This design was run with modified .lib files in place of the original ASAP7 PDK's. Gate delays, capacitances and power were changed (see the excerpt below), so these are not the results of the original ASAP7. The PDK's .lef, .gds and wire RC files are unchanged.

==> config.mk <==
export PLATFORM = asap7
export DESIGN_NAME = sifh_hist_peak_flat
export DESIGN_NICKNAME = d
export VERILOG_FILES = /design/src/rtl/sifh_pkg.sv /design/src/rtl/sifh_hist_peak_if.sv /design/src/rtl/sifh_bin_ram.sv /design/src/rtl/sifh_hist_peak.sv /design/src/flat_wrapper.sv
export SDC_FILE = /design/constraint.sdc
export NUM_CORES = 1
export LEC_CHECK = 0
export ABC_AREA = 1
export ABC_CLOCK_PERIOD_IN_PS = 830
export BC_NLDM_LIB_FILES = /design/modified/asap7sc7p5t_AO_RVT_FF_nldm_211120.lib /design/modified/asap7sc7p5t_INVBUF_RVT_FF_nldm_220122.lib /design/modified/asap7sc7p5t_OA_RVT_FF_nldm_211120.lib /design/modified/asap7sc7p5t_SIMPLE_RVT_FF_nldm_211120.lib /design/modified/asap7sc7p5t_SEQ_RVT_FF_nldm_220123.lib
export BUFFER_PORTS_ARGS = -buffer_cell BUFx4_ASAP7_75t_R
export CAP_MARGIN = 20
export CORE_MARGIN = 2.5
export CORE_UTILIZATION = 55
export CORNER = BC
export CTS_CLUSTER_DIAMETER = 25
export DETAILED_ROUTE_END_ITERATION = 8
export HOLD_SLACK_MARGIN = 2.0
export PLACE_DENSITY = 0.76
export SLEW_MARGIN = 30
export SYNTH_ARGS = -nofsm -noshare
export SYNTH_HDL_FRONTEND = slang
export SYNTH_SLANG_ARGS = --single-unit
==> constraint.sdc <==
# times in ps, capacitances in fF
create_clock -name clk -period 830 [get_ports clk]
set_clock_uncertainty 15 [all_clocks]
set_input_delay 166 -clock clk [delete_from_list [all_inputs] [get_ports clk]]
set_output_delay 166 -clock clk [all_outputs]
set_load 1 [all_outputs]
==> src/rtl/sifh_pkg.sv <==
// Shared types and helpers for the dToF histogrammer.
// SIFH_SATURATE_EN selects a saturating bin increment instead of a wrapping one.
package sifh_pkg;

    typedef enum logic [1:0] {
        StClear,
        StAccum,
        StDrain,
        StReport
    } sifh_state_t;

    // Pixel index width; a single pixel still needs one bit.
    function automatic int unsigned pixW(input int unsigned pixels);
        return (pixels <= 1) ? 1 : $clog2(pixels);
    endfunction

    function automatic logic [31:0] incCount(input logic [31:0] cnt, input int unsigned cntW);
        logic [32:0] maxV;
        maxV = (33'd1 << cntW) - 33'd1;
`ifdef SIFH_SATURATE_EN
        return (cnt == maxV[31:0]) ? cnt : cnt + 32'd1;
`else
        return (cnt + 32'd1) & maxV[31:0];
`endif
    endfunction

endpackage

==> src/rtl/sifh_hist_peak_if.sv <==
// Event input and peak report bundle between TDC capture and depth estimation.
interface sifh_hist_peak_if #(
    parameter int unsigned TDC_W = 10,
    parameter int unsigned BIN_W = 6,
    parameter int unsigned CNT_W = 8,
    parameter int unsigned PIX_W = 2
) ();
    logic             wrEn;
    logic [TDC_W-1:0] data;
    logic             rdy;
    logic             peak_valid;
    logic [PIX_W-1:0] peak_pixel;
    logic [BIN_W-1:0] peak_bin;
    logic [CNT_W-1:0] peak_count;

    modport master (
        output wrEn, data,
        input  rdy, peak_valid, peak_pixel, peak_bin, peak_count
    );

    modport slave (
        input  wrEn, data,
        output rdy, peak_valid, peak_pixel, peak_bin, peak_count
    );
endinterface

==> src/rtl/sifh_bin_ram.sv <==
// Simple dual-port histogram RAM: read-first, one-cycle synchronous read.
module sifh_bin_ram #(
    parameter int unsigned BIN_W = 6,
    parameter int unsigned CNT_W = 8
) (
    input  logic             clk,
    input  logic             we_i,
    input  logic [BIN_W-1:0] wAddr_i,
    input  logic [CNT_W-1:0] wData_i,
    input  logic             re_i,
    input  logic [BIN_W-1:0] rAddr_i,
    output logic [CNT_W-1:0] rData_o
);
    logic [CNT_W-1:0] mem [2**BIN_W];

    // Same-address read and write in one cycle returns the pre-write contents.
    always_ff @(posedge clk) begin
        if (we_i) begin
            mem[wAddr_i] <= wData_i;
        end
        if (re_i) begin
            rData_o <= mem[rAddr_i];
        end
    end
endmodule

==> src/rtl/sifh_hist_peak.sv <==
// Per-pixel timestamp histogrammer with running peak tracking, round-robin over pixels.
// Increment behaviour depends on SIFH_SATURATE_EN (see sifh_pkg).
module sifh_hist_peak import sifh_pkg::*; #(
    parameter int unsigned TDC_W   = 10,
    parameter int unsigned BIN_W   = 6,
    parameter int unsigned CNT_W   = 8,
    parameter int unsigned PIXELS  = 4,
    parameter int unsigned ACQ_NUM = 16
) (
    input  logic clk,
    input  logic res,
    sifh_hist_peak_if.slave bus
);
    localparam int unsigned PIX_W = pixW(PIXELS);
    localparam int unsigned EV_W  = $clog2(ACQ_NUM + 1);
    localparam logic [EV_W-1:0]  EvLast  = EV_W'(ACQ_NUM - 1);
    localparam logic [BIN_W-1:0] BinLast = '1;
    localparam logic [PIX_W-1:0] PixLast = PIX_W'(PIXELS - 1);

    sifh_state_t      state_q, state_d;
    logic [BIN_W-1:0] clrAddr_q, clrAddr_d;
    logic [EV_W-1:0]  evCnt_q, evCnt_d;
    logic [PIX_W-1:0] pix_q, pix_d;

    logic             s2Valid_q;
    logic [BIN_W-1:0] s2Bin_q;
    logic             fwdValid_q;
    logic [BIN_W-1:0] fwdBin_q;
    logic [CNT_W-1:0] fwdCnt_q;

    logic [BIN_W-1:0] peakBin_q, peakBin_d;
    logic [CNT_W-1:0] peakCnt_q, peakCnt_d;
    logic [PIX_W-1:0] outPix_q;
    logic [BIN_W-1:0] outBin_q;
    logic [CNT_W-1:0] outCnt_q;

    logic             accept;
    logic [BIN_W-1:0] evBin;
    logic [CNT_W-1:0] ramRdata, oldCnt, newCnt;
    logic             ramWe;
    logic [BIN_W-1:0] ramWAddr;
    logic [CNT_W-1:0] ramWData;
    logic             unusedData;

    assign bus.rdy        = (state_q == StAccum);
    assign bus.peak_valid = (state_q == StReport);
    assign bus.peak_pixel = outPix_q;
    assign bus.peak_bin   = outBin_q;
    assign bus.peak_count = outCnt_q;

    assign accept     = bus.wrEn && (state_q == StAccum);
    assign evBin      = bus.data[TDC_W-1 -: BIN_W];
    assign unusedData = ^bus.data;

    always_comb begin
        state_d   = state_q;
        clrAddr_d = clrAddr_q;
        evCnt_d   = evCnt_q;
        pix_d     = pix_q;
        unique case (state_q)
            StClear: begin
                clrAddr_d = clrAddr_q + BIN_W'(1);
                evCnt_d   = '0;
                if (clrAddr_q == BinLast) begin
                    state_d = StAccum;
                end
            end
            StAccum: begin
                if (accept) begin
                    evCnt_d = evCnt_q + EV_W'(1);
                    if (evCnt_q == EvLast) begin
                        state_d = StDrain;
                    end
                end
            end
            StDrain: state_d = StReport;
            StReport: begin
                pix_d   = (pix_q == PixLast) ? '0 : pix_q + PIX_W'(1);
                state_d = StClear;
            end
            default: state_d = StClear;
        endcase
    end

    // A same-bin write from the previous cycle is not yet visible in the read-first RAM.
    always_comb begin
        oldCnt = (fwdValid_q && (fwdBin_q == s2Bin_q)) ? fwdCnt_q : ramRdata;
        newCnt = CNT_W'(incCount(32'(oldCnt), CNT_W));
    end

    // Strict '>' keeps the earlier bin on ties; the same-bin term follows wrapped counts down.
    always_comb begin
        peakBin_d = peakBin_q;
        peakCnt_d = peakCnt_q;
        if (state_q == StClear) begin
            peakBin_d = '0;
            peakCnt_d = '0;
        end else if (s2Valid_q && ((newCnt > peakCnt_q) || (s2Bin_q == peakBin_q))) begin
            peakBin_d = s2Bin_q;
            peakCnt_d = newCnt;
        end
    end

    always_comb begin
        ramWe    = s2Valid_q;
        ramWAddr = s2Bin_q;
        ramWData = newCnt;
        if (state_q == StClear) begin
            ramWe    = 1'b1;
            ramWAddr = clrAddr_q;
            ramWData = '0;
        end
    end

    sifh_bin_ram #(
        .BIN_W (BIN_W),
        .CNT_W (CNT_W)
    ) u_ram (
        .clk     (clk),
        .we_i    (ramWe),
        .wAddr_i (ramWAddr),
        .wData_i (ramWData),
        .re_i    (accept),
        .rAddr_i (evBin),
        .rData_o (ramRdata)
    );

    always_ff @(posedge clk) begin
        if (res) begin
            state_q    <= StClear;
            clrAddr_q  <= '0;
            evCnt_q    <= '0;
            pix_q      <= '0;
            s2Valid_q  <= 1'b0;
            s2Bin_q    <= '0;
            fwdValid_q <= 1'b0;
            fwdBin_q   <= '0;
            fwdCnt_q   <= '0;
            peakBin_q  <= '0;
            peakCnt_q  <= '0;
            outPix_q   <= '0;
            outBin_q   <= '0;
            outCnt_q   <= '0;
        end else begin
            state_q    <= state_d;
            clrAddr_q  <= clrAddr_d;
            evCnt_q    <= evCnt_d;
            pix_q      <= pix_d;
            s2Valid_q  <= accept;
            s2Bin_q    <= evBin;
            fwdValid_q <= s2Valid_q;
            fwdBin_q   <= s2Bin_q;
            fwdCnt_q   <= newCnt;
            peakBin_q  <= peakBin_d;
            peakCnt_q  <= peakCnt_d;
            // Capture the final peak (including the DRAIN write) so it is valid during REPORT.
            if (state_q == StDrain) begin
                outPix_q <= pix_q;
                outBin_q <= peakBin_d;
                outCnt_q <= peakCnt_d;
            end
        end
    end
endmodule
==> src/flat_wrapper.sv <==
// flat-port wrapper written by rule: the top's interface ports become plain ports
module sifh_hist_peak_flat import sifh_pkg::*;
#(
    parameter int unsigned TDC_W   = 10,
    parameter int unsigned BIN_W   = 6,
    parameter int unsigned CNT_W   = 8,
    parameter int unsigned PIXELS  = 4,
    parameter int unsigned ACQ_NUM = 16
)
  (clk, res, bus_wrEn, bus_data, bus_rdy, bus_peak_valid, bus_peak_pixel, bus_peak_bin, bus_peak_count);
  sifh_hist_peak_if #(.TDC_W(TDC_W), .BIN_W(BIN_W), .CNT_W(CNT_W)) bus_i ();
  input  logic clk;
  input  logic res;
  input wire logic [$bits(bus_i.wrEn)-1:0] bus_wrEn;
  input wire logic [$bits(bus_i.data)-1:0] bus_data;
  output wire logic [$bits(bus_i.rdy)-1:0] bus_rdy;
  output wire logic [$bits(bus_i.peak_valid)-1:0] bus_peak_valid;
  output wire logic [$bits(bus_i.peak_pixel)-1:0] bus_peak_pixel;
  output wire logic [$bits(bus_i.peak_bin)-1:0] bus_peak_bin;
  output wire logic [$bits(bus_i.peak_count)-1:0] bus_peak_count;
  assign bus_i.wrEn = bus_wrEn;
  assign bus_i.data = bus_data;
  assign bus_rdy = bus_i.rdy;
  assign bus_peak_valid = bus_i.peak_valid;
  assign bus_peak_pixel = bus_i.peak_pixel;
  assign bus_peak_bin = bus_i.peak_bin;
  assign bus_peak_count = bus_i.peak_count;
  sifh_hist_peak #(.TDC_W(TDC_W), .BIN_W(BIN_W), .CNT_W(CNT_W), .PIXELS(PIXELS), .ACQ_NUM(ACQ_NUM)) u_core (.clk(clk), .res(res), .bus(bus_i));
endmodule
==> asap7_excerpts/config.mk <==
# From asap7/config.mk (excerpt)
# The design's config.mk overrides what is set with ?=.
export DONT_USE_CELLS          = *x1p*_ASAP7* *xp*_ASAP7*
export DONT_USE_CELLS          += SDF* ICG*
export IO_PLACER_H             ?= M4
export IO_PLACER_V             ?= M5
export MIN_ROUTING_LAYER       ?= M2
export MIN_CLK_ROUTING_LAYER   ?= M4
export MAX_ROUTING_LAYER       ?= M7
==> asap7_excerpts/tech.lef <==
# From asap7/lef/asap7_tech_1x_201209.lef (excerpt)
LAYER M2
  TYPE ROUTING ;
  DIRECTION HORIZONTAL ;
  WIDTH 0.018 ;
  PITCH 0.045 0.036 ;
END M2
LAYER M3
  TYPE ROUTING ;
  DIRECTION VERTICAL ;
  PITCH 0.036 ;
  WIDTH 0.018 ;
END M3
LAYER M4
  TYPE ROUTING ;
  DIRECTION HORIZONTAL ;
  PITCH 0.048 ;
  WIDTH 0.024 ;
END M4
LAYER M5
  TYPE ROUTING ;
  DIRECTION VERTICAL ;
  PITCH 0.048 ;
  WIDTH 0.024 ;
END M5
LAYER M6
  TYPE ROUTING ;
  DIRECTION HORIZONTAL ;
  PITCH 0.064 ;
  WIDTH 0.032 ;
END M6
LAYER M7
  TYPE ROUTING ;
  DIRECTION VERTICAL ;
  PITCH 0.064 ;
  WIDTH 0.032 ;
  TYPE ROUTING ;
  DIRECTION VERTICAL ;
END M7
# From asap7/lef/asap7sc7p5t_28_R_1x_220121a.lef (excerpt)
SITE asap7sc7p5t
  CLASS CORE ;
  SIZE 0.054 BY 0.270 ;
END asap7sc7p5t
==> asap7_excerpts/setRC.tcl <==
# From asap7/setRC.tcl (excerpt)
# kohm/um and fF/um, for estimates until the routed wires are extracted.
set_layer_rc -layer M2 -resistance 4.62311E-02 -capacitance 1.84542E-01
set_layer_rc -layer M3 -resistance 3.63251E-02 -capacitance 1.53955E-01
set_layer_rc -layer M4 -resistance 2.03083E-02 -capacitance 1.89434E-01
set_layer_rc -layer M5 -resistance 1.93005E-02 -capacitance 1.71593E-01
set_layer_rc -layer M6 -resistance 1.18619E-02 -capacitance 1.76146E-01
set_layer_rc -layer M7 -resistance 1.25311E-02 -capacitance 1.47030E-01
set_wire_rc -signal -resistance 3.23151E-02 -capacitance 1.73323E-01
set_wire_rc -clock -resistance 5.13971E-02 -capacitance 1.44549E-01
==> asap7_excerpts/modified/cells.lib <==
/* Modified .lib (not the original ASAP7 values) */
/* An excerpt, not the whole library; the values are the modified ones that the flow read. It holds,
   for a selection of cell families, the type with the most total area after synthesis (run 1). It
   also covers part of the worst setup path after layout (run 1). Some of that path's arcs have
   their delay table, with only the index points near the path's slews and loads. Of an arc's
   conditions, only those that set its delay on the path are kept. Further tables are examples, with
   their first few index points only. All files have the units and conditions of the first.
   Everything else is left out. */
/* /design/modified/asap7sc7p5t_AO_RVT_FF_nldm_211120.lib (modified) */
library (asap7sc7p5t_AO_RVT_FF_nldm_211120) {
  delay_model : table_lookup;
  capacitive_load_unit (1,ff);
  leakage_power_unit : "1pW";
  time_unit : "1ps";
  voltage_unit : "1V";
  input_threshold_pct_fall : 50;
  input_threshold_pct_rise : 50;
  nom_voltage : 0.77;
  output_threshold_pct_fall : 50;
  output_threshold_pct_rise : 50;
  slew_lower_threshold_pct_fall : 10;
  slew_lower_threshold_pct_rise : 10;
  slew_upper_threshold_pct_fall : 90;
  slew_upper_threshold_pct_rise : 90;
  lu_table_template (delay_template_7x7_x1) {
    variable_1 : input_net_transition;
    variable_2 : total_output_net_capacitance;
  }
  cell (AO21x1_ASAP7_75t_R) {
    area : 0.08748;
    leakage_power () {
      value : 74.6337;
    }
    pin (Y) {
      direction : output;
      function : "(A1 * A2) + (B)";
    }
    pin (A1) {
      direction : input;
      capacitance : 0.81221;
    }
    pin (A2) {
      direction : input;
      capacitance : 0.830767;
    }
    pin (B) {
      direction : input;
      capacitance : 0.831147;
    }
  }
  cell (AO21x2_ASAP7_75t_R) {
    area : 0.10206;
    pin (Y) {
      direction : output;
      function : "(A1 * A2) + (B)";
      timing () {
        related_pin : "A1";
        timing_sense : positive_unate;
        timing_type : combinational;
        cell_fall (delay_template_7x7_x1) {
          index_1 ("5, 10, 20");
          index_2 ("11.52, 23.04");
          values ( \
            "26.914, 38.6038", \
            "28.1432, 39.8391", \
            "30.6836, 42.3794" \
          );
        }
      }
    }
    pin (A1) {
      direction : input;
      capacitance : 0.811722;
    }
    pin (A2) {
      direction : input;
      capacitance : 0.832581;
    }
    pin (B) {
      direction : input;
      capacitance : 0.832912;
    }
  }
}
/* /design/modified/asap7sc7p5t_INVBUF_RVT_FF_nldm_220122.lib (modified) */
library (asap7sc7p5t_INVBUF_RVT_FF_nldm_211120) {
  lu_table_template (delay_template_7x7_x1) {
    variable_1 : input_net_transition;
    variable_2 : total_output_net_capacitance;
  }
  cell (BUFx12f_ASAP7_75t_R) {
    area : 0.26244;
    pin (Y) {
      direction : output;
      function : "A";
      timing () {
        related_pin : "A";
        timing_sense : positive_unate;
        timing_type : combinational;
        cell_fall (delay_template_7x7_x1) {
          index_1 ("20, 40");
          index_2 ("23.04, 46.08, 92.16");
          values ( \
            "29.3495, 36.4137, 49.7616", \
            "35.5344, 42.7217, 56.1703" \
          );
        }
      }
    }
    pin (A) {
      direction : input;
      capacitance : 3.17414;
    }
  }
  cell (BUFx2_ASAP7_75t_R) {
    area : 0.0729;
    leakage_power () {
      value : 95.6765;
    }
    pin (Y) {
      direction : output;
      function : "A";
    }
    pin (A) {
      direction : input;
      capacitance : 0.703991;
    }
  }
  cell (INVx1_ASAP7_75t_R) {
    area : 0.04374;
    leakage_power () {
      value : 29.3546;
    }
    pin (Y) {
      direction : output;
      function : "!A";
    }
    pin (A) {
      direction : input;
      capacitance : 0.902505;
    }
  }
  cell (INVx2_ASAP7_75t_R) {
    area : 0.05832;
    pin (Y) {
      direction : output;
      function : "!A";
      timing () {
        related_pin : "A";
        timing_sense : negative_unate;
        timing_type : combinational;
        cell_rise (delay_template_7x7_x1) {
          index_1 ("20, 40, 80");
          index_2 ("2.88, 5.76");
          values ( \
            "11.0376, 15.5221", \
            "14.6521, 20.7369", \
            "19.7609, 27.8644" \
          );
        }
      }
    }
    pin (A) {
      direction : input;
      capacitance : 1.74299;
    }
  }
}
/* /design/modified/asap7sc7p5t_OA_RVT_FF_nldm_211120.lib (modified) */
library (asap7sc7p5t_OA_RVT_FF_nldm_211120) {
  lu_table_template (delay_template_7x7_x1) {
    variable_1 : input_net_transition;
    variable_2 : total_output_net_capacitance;
  }
  power_lut_template (power_template_7x7_x1) {
    variable_1 : input_transition_time;
    variable_2 : total_output_net_capacitance;
  }
  cell (OA21x2_ASAP7_75t_R) {
    area : 0.10206;
    leakage_power () {
      value : 132.6;
    }
    pin (Y) {
      direction : output;
      function : "(A1 * B) + (A2 * B)";
      timing () {
        related_pin : "B";
        timing_sense : positive_unate;
        timing_type : combinational;
        when : "(A1 * !A2)";
        cell_rise (delay_template_7x7_x1) {
          index_1 ("5, 10, 20, 40");
          index_2 ("1.44, 2.88");
          values ( \
            "18.4915, 21.3995", \
            "19.5381, 22.4443", \
            "21.582, 24.4841", \
            "24.7528, 27.7306" \
          );
        }
      }
      internal_power () {
        related_pin : "B";
        when : "(!A1 * A2)";
        rise_power (power_template_7x7_x1) {
          index_1 ("5, 10, 20");
          index_2 ("1.44, 2.88");
          values ( \
            "0.271953, 0.284538", \
            "0.264563, 0.276313", \
            "0.258606, 0.267015" \
          );
        }
      }
    }
    pin (A1) {
      direction : input;
      capacitance : 0.840966;
    }
    pin (A2) {
      direction : input;
      capacitance : 0.881946;
    }
    pin (B) {
      direction : input;
      capacitance : 0.865397;
    }
  }
}
/* /design/modified/asap7sc7p5t_SIMPLE_RVT_FF_nldm_211120.lib (modified) */
library (asap7sc7p5t_SIMPLE_RVT_FF_nldm_250407) {
  lu_table_template (delay_template_7x7) {
    variable_1 : input_net_transition;
    variable_2 : total_output_net_capacitance;
  }
  power_lut_template (power_template_7x7) {
    variable_1 : input_transition_time;
    variable_2 : total_output_net_capacitance;
  }
  cell (AND2x2_ASAP7_75t_R) {
    area : 0.08748;
    cell_leakage_power : 62.1449;
    leakage_power () {
      value : 62.1449;
    }
    pin (Y) {
      direction : output;
      function : "(A * B)";
      timing () {
        related_pin : "A";
        timing_sense : positive_unate;
        timing_type : combinational;
        cell_rise (delay_template_7x7) {
          index_1 ("5, 10");
          index_2 ("1.44, 2.88");
          values ( \
            "16.5656, 19.4021", \
            "17.6713, 20.5051" \
          );
        }
      }
    }
    pin (A) {
      direction : input;
      capacitance : 0.656011;
    }
    pin (B) {
      direction : input;
      capacitance : 0.669333;
    }
  }
  cell (MAJx2_ASAP7_75t_R) {
    area : 0.13122;
    cell_leakage_power : 136.354;
    leakage_power () {
      value : 136.354;
    }
    pin (Y) {
      direction : output;
      function : "(A * B) + (A * C) + (B * C)";
      timing () {
        related_pin : "A";
        timing_sense : positive_unate;
        timing_type : combinational;
        cell_rise (delay_template_7x7) {
          index_1 ("5, 10");
          index_2 ("1.44, 2.88, 5.76");
          values ( \
            "19.0902, 22.0437, 27.0963", \
            "20.7494, 23.6983, 28.7386" \
          );
        }
      }
    }
    pin (A) {
      direction : input;
      capacitance : 0.646887;
    }
    pin (B) {
      direction : input;
      capacitance : 1.22569;
    }
    pin (C) {
      direction : input;
      capacitance : 1.05552;
    }
  }
  cell (NAND2x1_ASAP7_75t_R) {
    area : 0.08748;
    cell_leakage_power : 51.8462;
    leakage_power () {
      value : 51.8462;
    }
    pin (Y) {
      direction : output;
      function : "(!A) + (!B)";
      timing () {
        related_pin : "B";
        timing_sense : negative_unate;
        timing_type : combinational;
        cell_rise (delay_template_7x7) {
          index_1 ("5, 10, 20, 40, 80, 160");
          index_2 ("0.72, 1.44, 2.88");
          values ( \
            "5.04598, 6.73279, 9.94453", \
            "6.32113, 8.03228, 11.2511", \
            "8.13742, 10.4004, 13.9845", \
            "10.7971, 13.7619, 18.4671", \
            "14.7822, 18.6861, 24.8542", \
            "20.9407, 25.9633, 34.1778" \
          );
        }
      }
      internal_power () {
        related_pin : "B";
        rise_power (power_template_7x7) {
          index_1 ("5, 10, 20");
          index_2 ("0.72, 1.44");
          values ( \
            "0.194244, 0.212372", \
            "0.177162, 0.19289", \
            "0.171123, 0.180532" \
          );
        }
      }
    }
    pin (A) {
      direction : input;
      capacitance : 1.10056;
    }
    pin (B) {
      direction : input;
      capacitance : 1.10216;
    }
  }
  cell (NOR2x1_ASAP7_75t_R) {
    area : 0.08748;
    cell_leakage_power : 42.2031;
    leakage_power () {
      value : 42.2031;
    }
    pin (Y) {
      direction : output;
      function : "(!A * !B)";
    }
    pin (A) {
      direction : input;
      capacitance : 1.22017;
    }
    pin (B) {
      direction : input;
      capacitance : 1.23669;
    }
  }
  cell (NOR2x2_ASAP7_75t_R) {
    area : 0.1458;
    pin (Y) {
      direction : output;
      function : "(!A * !B)";
      timing () {
        related_pin : "B";
        timing_sense : negative_unate;
        timing_type : combinational;
        cell_rise (delay_template_7x7) {
          index_1 ("5, 10, 20, 40");
          index_2 ("11.52, 23.04, 46.08");
          values ( \
            "15.8704, 28.0375, 52.3319", \
            "17.1427, 29.3338, 53.644", \
            "19.7456, 31.9593, 56.2888", \
            "24.8563, 37.2592, 61.5006" \
          );
        }
      }
    }
    pin (A) {
      direction : input;
      capacitance : 2.36131;
    }
    pin (B) {
      direction : input;
      capacitance : 2.49377;
    }
  }
  cell (OR5x1_ASAP7_75t_R) {
    area : 0.11664;
    cell_leakage_power : 46.5864;
    leakage_power () {
      value : 46.5864;
    }
    pin (Y) {
      direction : output;
      function : "(A) + (B) + (C) + (D) + (E)";
      timing () {
        related_pin : "A";
        timing_sense : positive_unate;
        timing_type : combinational;
        cell_rise (delay_template_7x7) {
          index_1 ("5, 10");
          index_2 ("0.72, 1.44");
          values ( \
            "17.9752, 21.1868", \
            "20.253, 23.4641" \
          );
        }
      }
    }
    pin (A) {
      direction : input;
      capacitance : 0.516279;
    }
    pin (B) {
      direction : input;
      capacitance : 0.475455;
    }
    pin (C) {
      direction : input;
      capacitance : 0.473631;
    }
    pin (D) {
      direction : input;
      capacitance : 0.474001;
    }
    pin (E) {
      direction : input;
      capacitance : 0.511101;
    }
  }
  cell (XOR2x2_ASAP7_75t_R) {
    area : 0.16038;
    cell_leakage_power : 179.801;
    leakage_power () {
      value : 179.801;
    }
    pin (Y) {
      direction : output;
      function : "(A * !B) + (!A * B)";
      timing () {
        related_pin : "A";
        timing_sense : non_unate;
        timing_type : combinational;
        cell_rise (delay_template_7x7) {
          index_1 ("5, 10, 20");
          index_2 ("1.44, 2.88, 5.76");
          values ( \
            "28.8692, 32.1002, 37.6002", \
            "30.703, 33.9391, 39.4381", \
            "33.8923, 37.1311, 42.6335" \
          );
        }
      }
    }
    pin (A) {
      direction : input;
      capacitance : 1.27466;
    }
    pin (B) {
      direction : input;
      capacitance : 1.38463;
    }
  }
}
/* /design/modified/asap7sc7p5t_SEQ_RVT_FF_nldm_220123.lib (modified) */
library (asap7sc7p5t_SEQ_RVT_FF_nldm_220123) {
  lu_table_template (delay_template_7x7) {
    variable_1 : input_net_transition;
    variable_2 : total_output_net_capacitance;
  }
  power_lut_template (passive_power_template_7x1) {
    variable_1 : input_transition_time;
  }
  cell (DFFHQNx1_ASAP7_75t_R) {
    area : 0.2916;
    leakage_power () {
      value : 180.838;
    }
    pin (QN) {
      direction : output;
      function : "IQN";
      timing () {
        related_pin : "CLK";
        timing_sense : non_unate;
        timing_type : rising_edge;
        cell_fall (delay_template_7x7) {
          index_1 ("10, 20, 40, 80");
          index_2 ("5.76, 11.52, 23.04");
          values ( \
            "75.3333, 96.7395, 136.286", \
            "79.2669, 100.717, 140.222", \
            "84.9504, 106.385, 145.909", \
            "92.4594, 113.871, 153.423" \
          );
        }
      }
    }
    pin (CLK) {
      direction : input;
      capacitance : 0.553331;
      internal_power () {
        when : "(!D * !QN)";
        fall_power (passive_power_template_7x1) {
          index_1 ("5, 10");
          values ( \
            "0.861327, 0.854374" \
          );
        }
      }
    }
    pin (D) {
      direction : input;
      capacitance : 0.658631;
    }
    ff (IQN,IQNN) {
      clocked_on : "CLK";
      next_state : "!D";
    }
  }
}
Results with the modified .lib:
==> Yosys cells after proc, flatten, opt, wreduce, memory -nomap -nowiden <==
Memories as Yosys holds them, arrays and structs flattened. A register that Yosys moved wholly into a read port is not among the register bits.
Index checks and enable logic that the tools add are counted.
{ "classes": {"n_addsub": 4, "n_mul": 0, "n_div": 0, "order_cmp": 1, "eq_ne": 11, "shift": 0, "muxes": 17, "bitwise": 0, "n_reduce_logical": 8} }
{ "ops": {"columns": ["operator", "n"], "rows": [
  ["8-bit 2-to-1 mux", 4],
  ["6-bit 2-to-1 mux", 3],
  ["6-bit == test", 2],
  ["5-bit one-hot mux with 2 select lines", 1],
  ["8-bit by 1-bit adder with 8-bit output (second input constant)", 1],
  ["8-bit greater-than comparator", 1],
  ["2-bit 2-to-1 mux", 4],
  ["2-bit one-hot mux with 4 select lines", 1],
  ["6-bit by 1-bit adder with 6-bit output (second input constant)", 1],
  ["2-bit == test (second input constant)", 3],
  ["6-bit == test (second input constant)", 1],
  ["2-bit by 1-bit inequality test with 1-bit output (second input constant)", 3],
  ["5-bit by 1-bit adder with 5-bit output (second input constant)", 1],
  ["5-bit by 4-bit == test with 1-bit output (second input constant)", 1],
  ["5-bit 2-to-1 mux", 1],
  ["1-bit logical AND", 3],
  ["1-bit 2-to-1 mux", 3],
  ["3-bit AND reduction", 1],
  ["2-bit by 1-bit adder with 2-bit output (second input constant)", 1],
  ["2-bit by 1-bit == test with 1-bit output (second input constant)", 1],
  ["2-bit zero test", 1],
  ["2-bit AND reduction", 1],
  ["2-bit nonzero test", 1],
  ["1-bit logical OR", 1]
]} }
{ "word_totals": {"register_bits": 67, "latch_bits": 0, "ramBits": 512, "mem_bits_ro": 0, "inputBits": 13, "out_inout_bits": 18, "mem_count": 1} }
{ "memory_table": {"columns": ["memory", "words", "word_bits", "read_ports", "rd_clocked_by_memory_dff", "wr", "line_no", "source"], "rows": [
  ["u_core.u_ram.mem", 64, 8, 1, 1, 1, "sifh_bin_ram.sv:14", "logic [CNT_W-1:0] mem [2**BIN_W];"]
]} }

==> Logic depth before layout (Yosys ltp) <==
Gate-level depths: netlist (run 1).
{ "logic_depth": {"ltp_word": 9, "ltp_mapped": 27, "mapped_depth_nobuf": 24} }

==> By module <==
A second synthesis (run 1) with hierarchy kept.
{ "unflattened": {"hier_cells": 3978, "area_unflattened_um2": 457.841} }
{ "by_module_without_submodules": {"columns": ["mod", "n_inst", "cells_per_inst", "area_each_um2", "seq_area_each_um2"], "rows": [
  ["sifh_bin_ram", 1, 3515, 402.277, 151.632],
  ["sifh_hist_peak", 1, 463, 55.564, 19.537]
]} }

==> Least setup slack after synthesis (run 1) <==
No wires, ideal clock.
{ "synth_timing": {"path_type": "flip-flop to flip-flop", "start": "register u_core.s2Bin_q[0]", "end": "register u_core.outCnt_q[3], in the netlist u_core.bus.peak_count[3]", "arrival_time_ps": 405.8, "setup_slack_ps": 388.4, "stages_incl_launch_ff": 25, "n_path_buf": 2, "period_less_slack_ps": 441.6, "path_cell_list": "DFFHQNx1 > INVx1 > NAND2x1 > NAND2x1 > NAND2x1 > NOR2x2 > NAND2x2 > BUFx6f > NOR2x1 > AOI21x1 > NOR2x1 > NAND3x1 > NAND2x1 > NAND3x1 > NAND2x1 > NOR2x2 > NAND3x1 > NAND2x1 > NAND2x1 > AOI21x1 > INVx4 > BUFx6f > NAND2x1 > NAND2x1 > AOI21x1"} }
{ "synth_via": {"elab_chain_cells": 9} }
{ "synth_rtl": {"columns": ["item", "line_no", "source"], "rows": [
  ["start: declaration", "sifh_hist_peak.sv:26", "logic [BIN_W-1:0] s2Bin_q;"],
  ["start signal: assignment", "sifh_hist_peak.sv:150", "s2Bin_q <= evBin;"],
  ["6-bit == test", "sifh_hist_peak.sv:87", "oldCnt = (fwdValid_q && (fwdBin_q == s2Bin_q)) ? fwdCnt_q : ramRdata;"],
  ["1-bit logical AND", "sifh_hist_peak.sv:87", null],
  ["8-bit 2-to-1 mux", "sifh_hist_peak.sv:87", null],
  ["8-bit by 1-bit adder with 8-bit output", "sifh_pkg.sv:23", "return (cnt + 32'd1) & maxV[31:0];"],
  ["8-bit greater-than comparator", "sifh_hist_peak.sv:98", "end else if (s2Valid_q && ((newCnt > peakCnt_q) || (s2Bin_q == peakBin_q))) begin"],
  ["1-bit logical OR", "sifh_hist_peak.sv:98", null],
  ["1-bit logical AND", "sifh_hist_peak.sv:98", null],
  ["8-bit 2-to-1 mux (*)", "sifh_hist_peak.sv:98", null],
  ["8-bit 2-to-1 mux (*)", "sifh_hist_peak.sv:95", "if (state_q == StClear) begin"],
  ["end signal: assignment", "sifh_hist_peak.sv:160", "outCnt_q <= peakCnt_d;"],
  ["end: declaration", "sifh_hist_peak.sv:35", "logic [CNT_W-1:0] outCnt_q;"]
]} }
Mark *: on every way between the ends. The rest lies on a longest branch, timed or not.
A chain may end at the register's enable or synchronous reset.

==> Final worst setup path (run 1) <==
{ "layout_timing": {"start": "register u_core.s2Bin_q[2]", "end": "memory u_core.u_ram.mem[42][7]"} }
{ "layout_via": {"elab_chain_cells": 5} }
{ "layout_rtl": {"columns": ["item", "line_no", "source"], "rows": [
  ["6-bit == test", "sifh_hist_peak.sv:87", null],
  ["1-bit logical AND", "sifh_hist_peak.sv:87", null],
  ["8-bit 2-to-1 mux", "sifh_hist_peak.sv:87", null],
  ["8-bit by 1-bit adder with 8-bit output", "sifh_pkg.sv:23", null],
  ["8-bit 2-to-1 mux", "sifh_hist_peak.sv:108", "if (state_q == StClear) begin"],
  ["end: declaration", "sifh_bin_ram.sv:14", null]
]} }
Several ways; a longest one is shown, not always the timed one.

==> The excerpt's cells in the synthesized netlist (run 1) <==
{ "synth_cells_by_type": {"columns": ["lib_cell", "n", "total_area_um2"], "rows": [
  ["DFFHQNx1", 587, 171.169],
  ["NAND2x1", 664, 58.087],
  ["OA21x2", 563, 57.460],
  ["AO21x1", 605, 52.925],
  ["INVx1", 592, 25.894],
  ["BUFx2", 252, 18.371],
  ["AND2x2", 81, 7.086],
  ["NOR2x1", 65, 5.686],
  ["XOR2x2", 4, 0.642],
  ["NOR2x2", 4, 0.583],
  ["INVx2", 7, 0.408],
  ["MAJx2", 1, 0.131],
  ["OR5x1", 1, 0.117],
  ["types not in the excerpt (17)", 205, 24.888],
  ["total", 3631, 423.447]
]} }

==> Worst setup path after layout (run 1), arc by arc <==
Loads are pin plus wire capacitance. Wire resistance can move a delay away from a plain table lookup.
{ "layout_launch": {"path_type": "flip-flop to flip-flop", "launch_clock_arrival_ps": 112.2} }
{ "layout_path_arcs": {"columns": ["lib_cell", "pins", "edges", "wire_delay_in_ps", "in_slew_ps", "fanout", "output_load_fF", "cell_delay_ps"], "rows": [
  ["DFFHQNx1", "CLK to QN", "rise to fall", 0.0, 23.0, 5, 8.02, 88.0],
  ["INVx2", "A to Y", "fall to rise", 1.3, 74.3, 3, 3.60, 20.9],
  ["NAND2x1", "B to Y", "rise to fall", 0.2, 26.3, 1, 1.26, 8.1],
  ["NAND2x1", "B to Y", "fall to rise", 0.1, 10.5, 1, 1.23, 7.6],
  ["NAND2x1", "A to Y", "rise to fall", 0.1, 11.6, 1, 2.58, 8.7],
  ["NOR2x2", "B to Y", "fall to rise", 0.2, 12.4, 10, 16.13, 20.8],
  ["NAND2x2", "B to Y", "rise to fall", 2.1, 45.2, 11, 13.61, 22.4],
  ["NAND2x1", "B to Y", "fall to rise", 2.6, 35.6, 2, 2.09, 15.0],
  ["NAND2x1", "B to Y", "rise to fall", 0.2, 17.8, 5, 7.85, 18.8],
  ["NAND2x2", "B to Y", "fall to rise", 0.4, 32.5, 2, 4.00, 14.2],
  ["NOR2x2", "A to Y", "rise to fall", 0.3, 17.1, 4, 7.20, 14.3],
  ["NAND3x1", "A to Y", "fall to rise", 0.4, 19.8, 4, 5.04, 19.3],
  ["NAND2x1", "B to Y", "rise to fall", 0.5, 33.2, 2, 2.37, 11.7],
  ["AO21x2", "A1 to Y", "fall to fall", 0.1, 15.8, 15, 21.20, 31.5],
  ["BUFx12", "A to Y", "fall to fall", 10.0, 64.5, 14, 21.72, 49.8],
  ["BUFx12f", "A to Y", "fall to fall", 5.9, 34.0, 18, 24.72, 29.0],
  ["BUFx3", "A to Y", "fall to fall", 13.5, 48.0, 20, 27.79, 53.3],
  ["NAND2x1", "B to Y", "fall to rise", 18.1, 92.3, 1, 1.01, 17.3],
  ["OA21x2", "B to Y", "rise to rise", 0.1, 19.2, 1, 0.78, 20.1]
]} }
{ "layout_capture": {"arrival_time_ps": 638.7, "t_required_ps": 913.4, "setup_slack_ps": 274.7} }

Results with the modified .lib:
==> metrics, run 1 <==
total wire length roughly 8400 um; M2 wire length 3410 um; worst hold slack slightly below 40 ps; average vias per placed instance ~7.5; DRC 0; fin crit period about 560 ps; VDD IR max roughly 0.0029 V; # IOs 31; slew margin rel. 0.222; die area 0.00107 mm2; Worst Reg2Reg Path Length in Cells 18; largest area contributor in the netlist DFFHQNx1; PwrDens between 5000 and 6000 mW/mm2; initial DRC count roughly 580; Worst setup SP type flip-flop; number of port buffers 26; routed wl M4 approximately 750 um; Flop pwr share 0.580; via count about 28k; synth top area cells DFFHQNx1 40%, NAND2x1 14%, OA21x2 14%; Synth Register Bits between 500 and 600; global-route wire length before repair 12,900 um; R2R Path Start u_core.s2Bin_q[2]$_SDFF_PP0_; reg2reg setup slack ~270 ps; chip height ~33 um; status completed; Clock Path Buffers 3; switching power roughly 580 uW; hold path depth 1; synthesized netlist net count roughly 3.6k; post-synthesis cell count around 3.6k; most common cell after layout, fill and taps aside NAND2x1; worst hold start u_core.u_ram.rData_o[4]$_DFFE_PP_; final setup fails 0; Max Cap Viol 0; clock share of power 0.302; share of cells above drive strength 1 0.228; Worst-Margin Slew 249 ps; Syn Area/Cell around 0.12 um2; GRT Util Overall 0.0913; wire length per cell approximately 2.2 um; unrepaired setup endpoints after global routing false; Final TNS setup 0 ps; HP Class flip-flop to flip-flop; Root Buffer BUFx8; Synth top area share 0.404; worst reg2reg endpoint u_core.u_ram.mem[42][7]$_DFFE_PP_; Post-CTS Setup Bufs 0; hpwl dp ~5200 um; Non-Filler Instances approximately 3.7k; Worst Setup End Kind flip-flop; Data required, critical path just over 900 ps; CTS tree built; sequential element share of the synthesized area 0.404; antenna-violating nets left 0; logic gate share of total power 0.118; final RePlAce weighted congestion about 0.55; worst-path maximum fanout 20; dpl cells about 3.7k; f_max roughly 1.8 GHz; WS Path Type flip-flop to flip-flop; die width roughly 33 um; Sink Count slightly below 600; core area 763 um2; fin area 431 um2; worst-skew pair later-pin latency approximately 120 ps; largest net degree at the start of global routing between 90 and 100; Slew Limit Fails 0; DRT Pass-1 Iters 4; H-tree Lvls 1; M3 wire length 4140 um; GR Overflow Total 0; Ant. Diodes 0; number of global-route vias before repair roughly 25k; Initial Util 0.555; Leakage Power between 300 and 400 nW; Final Hold Viols 0; clock slew at reported path FFs approximately 23 ps; area delta synth->final 1.73%; hold worst-path end u_core.u_ram.rData_o[4]$_DFFE_PP_; Yosys Warn Count 1; unique cell type count in the Yosys netlist 30; fin nets roughly 3.5k; WP data arrival around 640 ps; area of the mapped netlist around 420 um2; switching part of the total 0.243; Rows just over 100; period utilisation layout 0.669; most frequent cells in the layout 661 x NAND2x1, 600 x AO21x1, 588 x INVx1; post-CTS sizing 0; CTS Buf Count 27; Power Internal between 1.5 and 2 mW; # hold bufs at CTS 0; placed inst area between 400 and 500 um2
[synth_stat cells, drive strengths merged]
| master | instances |
|---|---|
| AND2 | 81 |
| AND3 | 55 |
| AND4 | 2 |
| AO21 | 605 |
| AO22 | 1 |
| AO221 | 17 |
| AO32 | 17 |
| AOI21 | 41 |
| AOI211 | 1 |
| AOI221 | 1 |
| BUF | 258 |
| DFFHQN | 587 |
| INV | 600 |
| MAJ | 1 |
| NAND2 | 672 |
| NAND3 | 25 |
| NOR2 | 69 |
| NOR3 | 5 |
| OA21 | 563 |
| OA211 | 4 |
| OAI21 | 13 |
| OAI22 | 7 |
| OR5 | 1 |
| XOR2 | 5 |
[logic make-up (layout without fill, tap and decap cells)]
| family | Yosys count | count (layout) | share of synthesized area |
|---|---|---|---|
| AOI/OAI and AO/OA | 1270 | 1270 | 0.291 |
| xor gates and xnor gates | 5 | 5 | 0.00193 |
| adders and majority gates | 1 | 1 | 0.000310 |
| buffers and inverters | 858 | 710 | 0.108 |
| DFF | 587 | 587 | 0.404 |
| and+or+nand+nor | 910 | 910 | 0.195 |
[worst max-delay path, cell delays in order, from the launching register on]
cell and delay (ps):
DFFHQNx1 88, INVx2 21, NAND2x1 8, NAND2x1 8
NAND2x1 9, NOR2x2 21, NAND2x2 22, NAND2x1 15
NAND2x1 19, NAND2x2 14, NOR2x2 14, NAND3x1 19
NAND2x1 12, AO21x2 32, BUFx12 50, BUFx12f 29
BUFx3 53, NAND2x1 17, OA21x2 20
[how the worst max path moves through the flow]
stage                                      start                                     to  cells past startpoint
detailed placement                   bus_data[5]      u_core.u_ram.rData_o[3]$_DFFE_PP_                     13
CTS                 u_core.s2Bin_q[2]$_SDFF_PP0_      u_core.u_ram.mem[42][7]$_DFFE_PP_                     16
global placement                     bus_data[5]      u_core.u_ram.rData_o[3]$_DFFE_PP_                     12
global route        u_core.s2Bin_q[2]$_SDFF_PP0_      u_core.u_ram.mem[41][7]$_DFFE_PP_                     18
floorplan           u_core.s2Bin_q[0]$_SDFF_PP0_  u_core.bus.peak_count[3]$_SDFFE_PP0P_                     24
finish              u_core.s2Bin_q[2]$_SDFF_PP0_      u_core.u_ram.mem[42][7]$_DFFE_PP_                     18
[layer usage]
metal | part of all wire | GRT usage
M5 | 0.012 | 0.00802
M2 | 0.41 | 0.227
M7 | 0 | 0
M3 | 0.49 | 0.191
M6 | 0.00024 | 0
M4 | 0.089 | 0.0133
[stage by stage]
step / total power, mW / setup slack, ps / utilization
after floorplan: 1.68 / 388 / -
after global placement: 1.71 / 207 / 0.547
after detailed placement: 1.71 / 204 / 0.549
after CTS: 2.38 / 302 / 0.563
after global routing: 2.42 / 258 / 0.565
final: 2.38 / 275 / 0.565
[power by group through the flow]
| stage | Sequential [mW] | Combinational [mW] | Clock (mW) |
|---|---|---|---|
| after floorplan | 1.43 | 0.251 | 0 |
| after global placement | 1.43 | 0.276 | 0 |
| after detailed placement | 1.43 | 0.278 | 0 |
| after CTS | 1.38 | 0.279 | 0.719 |
| after global routing | 1.38 | 0.291 | 0.747 |
| final | 1.38 | 0.282 | 0.718 |
[cell type report]
type / count / area, um2
fillers: 4103 / 332
clock inverters: 16 / 1.31
repair buffers: 61 / 8.27
inverters: 600 / 26.5
multi-input cells: 2186 / 207
clock buffers: 33 / 9.19
flip-flops and latches: 587 / 171
well taps: 256 / 7.46
[state kept, by name (all words and copies together) (netlist names), 8 cells and up]
signal,count
u_core.u_ram.mem,512
u_core.bus.peak_count,8
u_core.fwdCnt_q,8
u_core.peakCnt_q,8
u_core.u_ram.rData_o,8
(Power assumes the default switching activity.)
==> run 2, diff against run 1 <==
--- a/config.mk
+++ b/config.mk
@@ -6,7 +6,7 @@
 export NUM_CORES = 1
 export LEC_CHECK = 0
 export ABC_AREA = 1
-export ABC_CLOCK_PERIOD_IN_PS = 830
+export ABC_CLOCK_PERIOD_IN_PS = 560
 export BC_NLDM_LIB_FILES = /design/modified/asap7sc7p5t_AO_RVT_FF_nldm_211120.lib /design/modified/asap7sc7p5t_INVBUF_RVT_FF_nldm_220122.lib /design/modified/asap7sc7p5t_OA_RVT_FF_nldm_211120.lib /design/modified/asap7sc7p5t_SIMPLE_RVT_FF_nldm_211120.lib /design/modified/asap7sc7p5t_SEQ_RVT_FF_nldm_220123.lib
 export BUFFER_PORTS_ARGS = -buffer_cell BUFx4_ASAP7_75t_R
 export CAP_MARGIN = 20
==> constraint.sdc (replaced) <==
# times in ps, capacitances in fF
create_clock -name clk -period 560 [get_ports clk]
set_clock_uncertainty 15 [all_clocks]
set_input_delay 112 -clock clk [delete_from_list [all_inputs] [get_ports clk]]
set_output_delay 112 -clock clk [all_outputs]
set_load 1 [all_outputs]
Results with the modified .lib:
==> run 2 against run 1 <==
Effect of this change:
- register-to-register slack got worse by 210 ps
- first-iteration DRC count decreased by 0.68%
- via count decreased by 0.12%
- combinational power increased by 47%
- critical endpoint is now u_core.bus.peak_count[4]$_SDFFE_PP0P_
- routed wire length decreased by 0.26%
- sequential power increased by 48%
- final cell count increased by 0.40%
==> metrics, run 2 (synthesis results as in run 1) <==
status completed; Worst Setup End Kind flip-flop; die area approximately 0.0011 mm2; dpl cells about 3.7k; post-CTS sizing 0; CTS Buf Count 27; DRC 0; Final TNS setup 0 ps; Largest Register u_core.u_ram.mem; placed inst area roughly 420 um2; Rows between 100 and 150; M3 wire length 4120 um; worst-path maximum fanout 14; worst-skew pair later-pin latency around 120 ps; chip height roughly 33 um; M2 wire length ~3400 um; most frequent cells in the layout 661 x NAND2x1, 600 x AO21x1, 589 x INVx1; CTS tree built; die width 32.7 um; core area around 760 um2; Final Power ~3.6 mW; WS Path Type flip-flop to flip-flop; # IOs 31; hpwl dp ~5300 um; clock slew at reported path FFs approximately 24 ps; H-tree Lvls 1; DRT Pass-1 Iters 4; post-place setup slack roughly 75 ps; VDD IR max around 0.0044 V; Worst setup SP type flip-flop; global-route wire length before repair ~13,000 um; Initial Util 0.555; period utilisation layout 0.891; PnR worst setup slack around 61 ps; antenna-violating nets left 0; Sink Count between 500 and 600; via count approximately 28k; unrepaired setup endpoints after global routing false; Non-Filler Instances between 3k and 4k; most common cell after layout, fill and taps aside NAND2x1; largest net degree at the start of global routing 75; PwrDens just over 8000 mW/mm2; CP peak stage delay 88 ps; fin crit period roughly 500 ps; WP data arrival 579 ps; initial DRC count 580; wire length per cell 2.23 um; number of port buffers 26; Data required, critical path around 640 ps; average vias per placed instance 7.46; GR Overflow Total 0; final RePlAce weighted congestion 0.550; CP most frequent cell NAND2x1; Ant. Diodes 0; fin nets ~3.5k; max reg flops roughly 510; final setup fails 0; area delta synth->final 1.98%; Final Hold Viols 0; HP Class input port to flip-flop; fin area ~430 um2; slew margin rel. 0.251; Slew Limit Fails 0; f_max ~2.0 GHz; Root Buffer BUFx8; routed wl M4 around 780 um; slowest stage cell, crit path DFFHQNx1; GRT Util Overall 0.0907; Max Cap Viol 0; share of cells above drive strength 1 0.231; Clock Path Buffers 3; number of global-route vias before repair between 20k and 25k; Leakage Power around 310 nW; total wire length between 8000 and 9000 um; Worst-Margin Slew around 240 ps
run 2: report_power, final:
part | switching, mW | internal [mW] | total [mW]
combinational | 0.197 | 0.218 | 0.415
clock | 0.594 | 0.508 | 1.10
sequential | 0.0508 | 1.99 | 2.04
total | 0.841 | 2.72 | 3.56
run 2: repair_timing:
item,4_1_cts,5_1_grt
hold buffers,1,0
setup buffers,0,0
endpoints found under the hold margin,1,0
endpoints found under the setup margin,0,0
run 2: final cells by class:
| cell class | instances | area, um2 |
|---|---|---|
| fillers | 4153 | 331 |
| clock inverters | 8 | 0.919 |
| well taps | 256 | 7.46 |
| multi-input cells | 2186 | 207 |
| repair buffers | 76 | 8.43 |
| inverters | 600 | 26.5 |
| flip-flops and latches | 587 | 171 |
| clock buffers | 41 | 10.5 |
run 2: worst paths after layout:
kind                                                        start                               endpoint  slack, ps  cells after the start
worst max-delay path                 u_core.s2Bin_q[2]$_SDFF_PP0_  u_core.bus.peak_count[4]$_SDFFE_PP0P_         61                     25
worst min-delay path                                     bus_wrEn            u_core.s2Valid_q$_SDFF_PP0_         20                      3
worst max register to register       u_core.s2Bin_q[2]$_SDFF_PP0_  u_core.bus.peak_count[4]$_SDFFE_PP0P_         61                     25
worst min register to register  u_core.u_ram.rData_o[7]$_DFFE_PP_      u_core.u_ram.rData_o[7]$_DFFE_PP_         40                      1
run 2: critical path, delay by kind of cell (launching register included):
kind / cells / cell delay [ps]
simple gates: 18 / 222
flops: 1 / 88
buf+inv: 4 / 82
compound gates: 3 / 56
run 2: per-layer routing:
metal	share of wire	global-route usage
M2	0.41	0.229
M3	0.49	0.189
M4	0.093	0.0110
M5	0.0093	0.00794
M6	0	0
M7	0	0
run 2: stage by stage:
stage / hold slack [ps] / utilization
after floorplan: 36.2 / -
after global placement: 39.6 / 0.551
after detailed placement: 39.8 / 0.551
after CTS: 13.2 / 0.566
after global routing: 13.9 / 0.566
final: 20.4 / 0.566
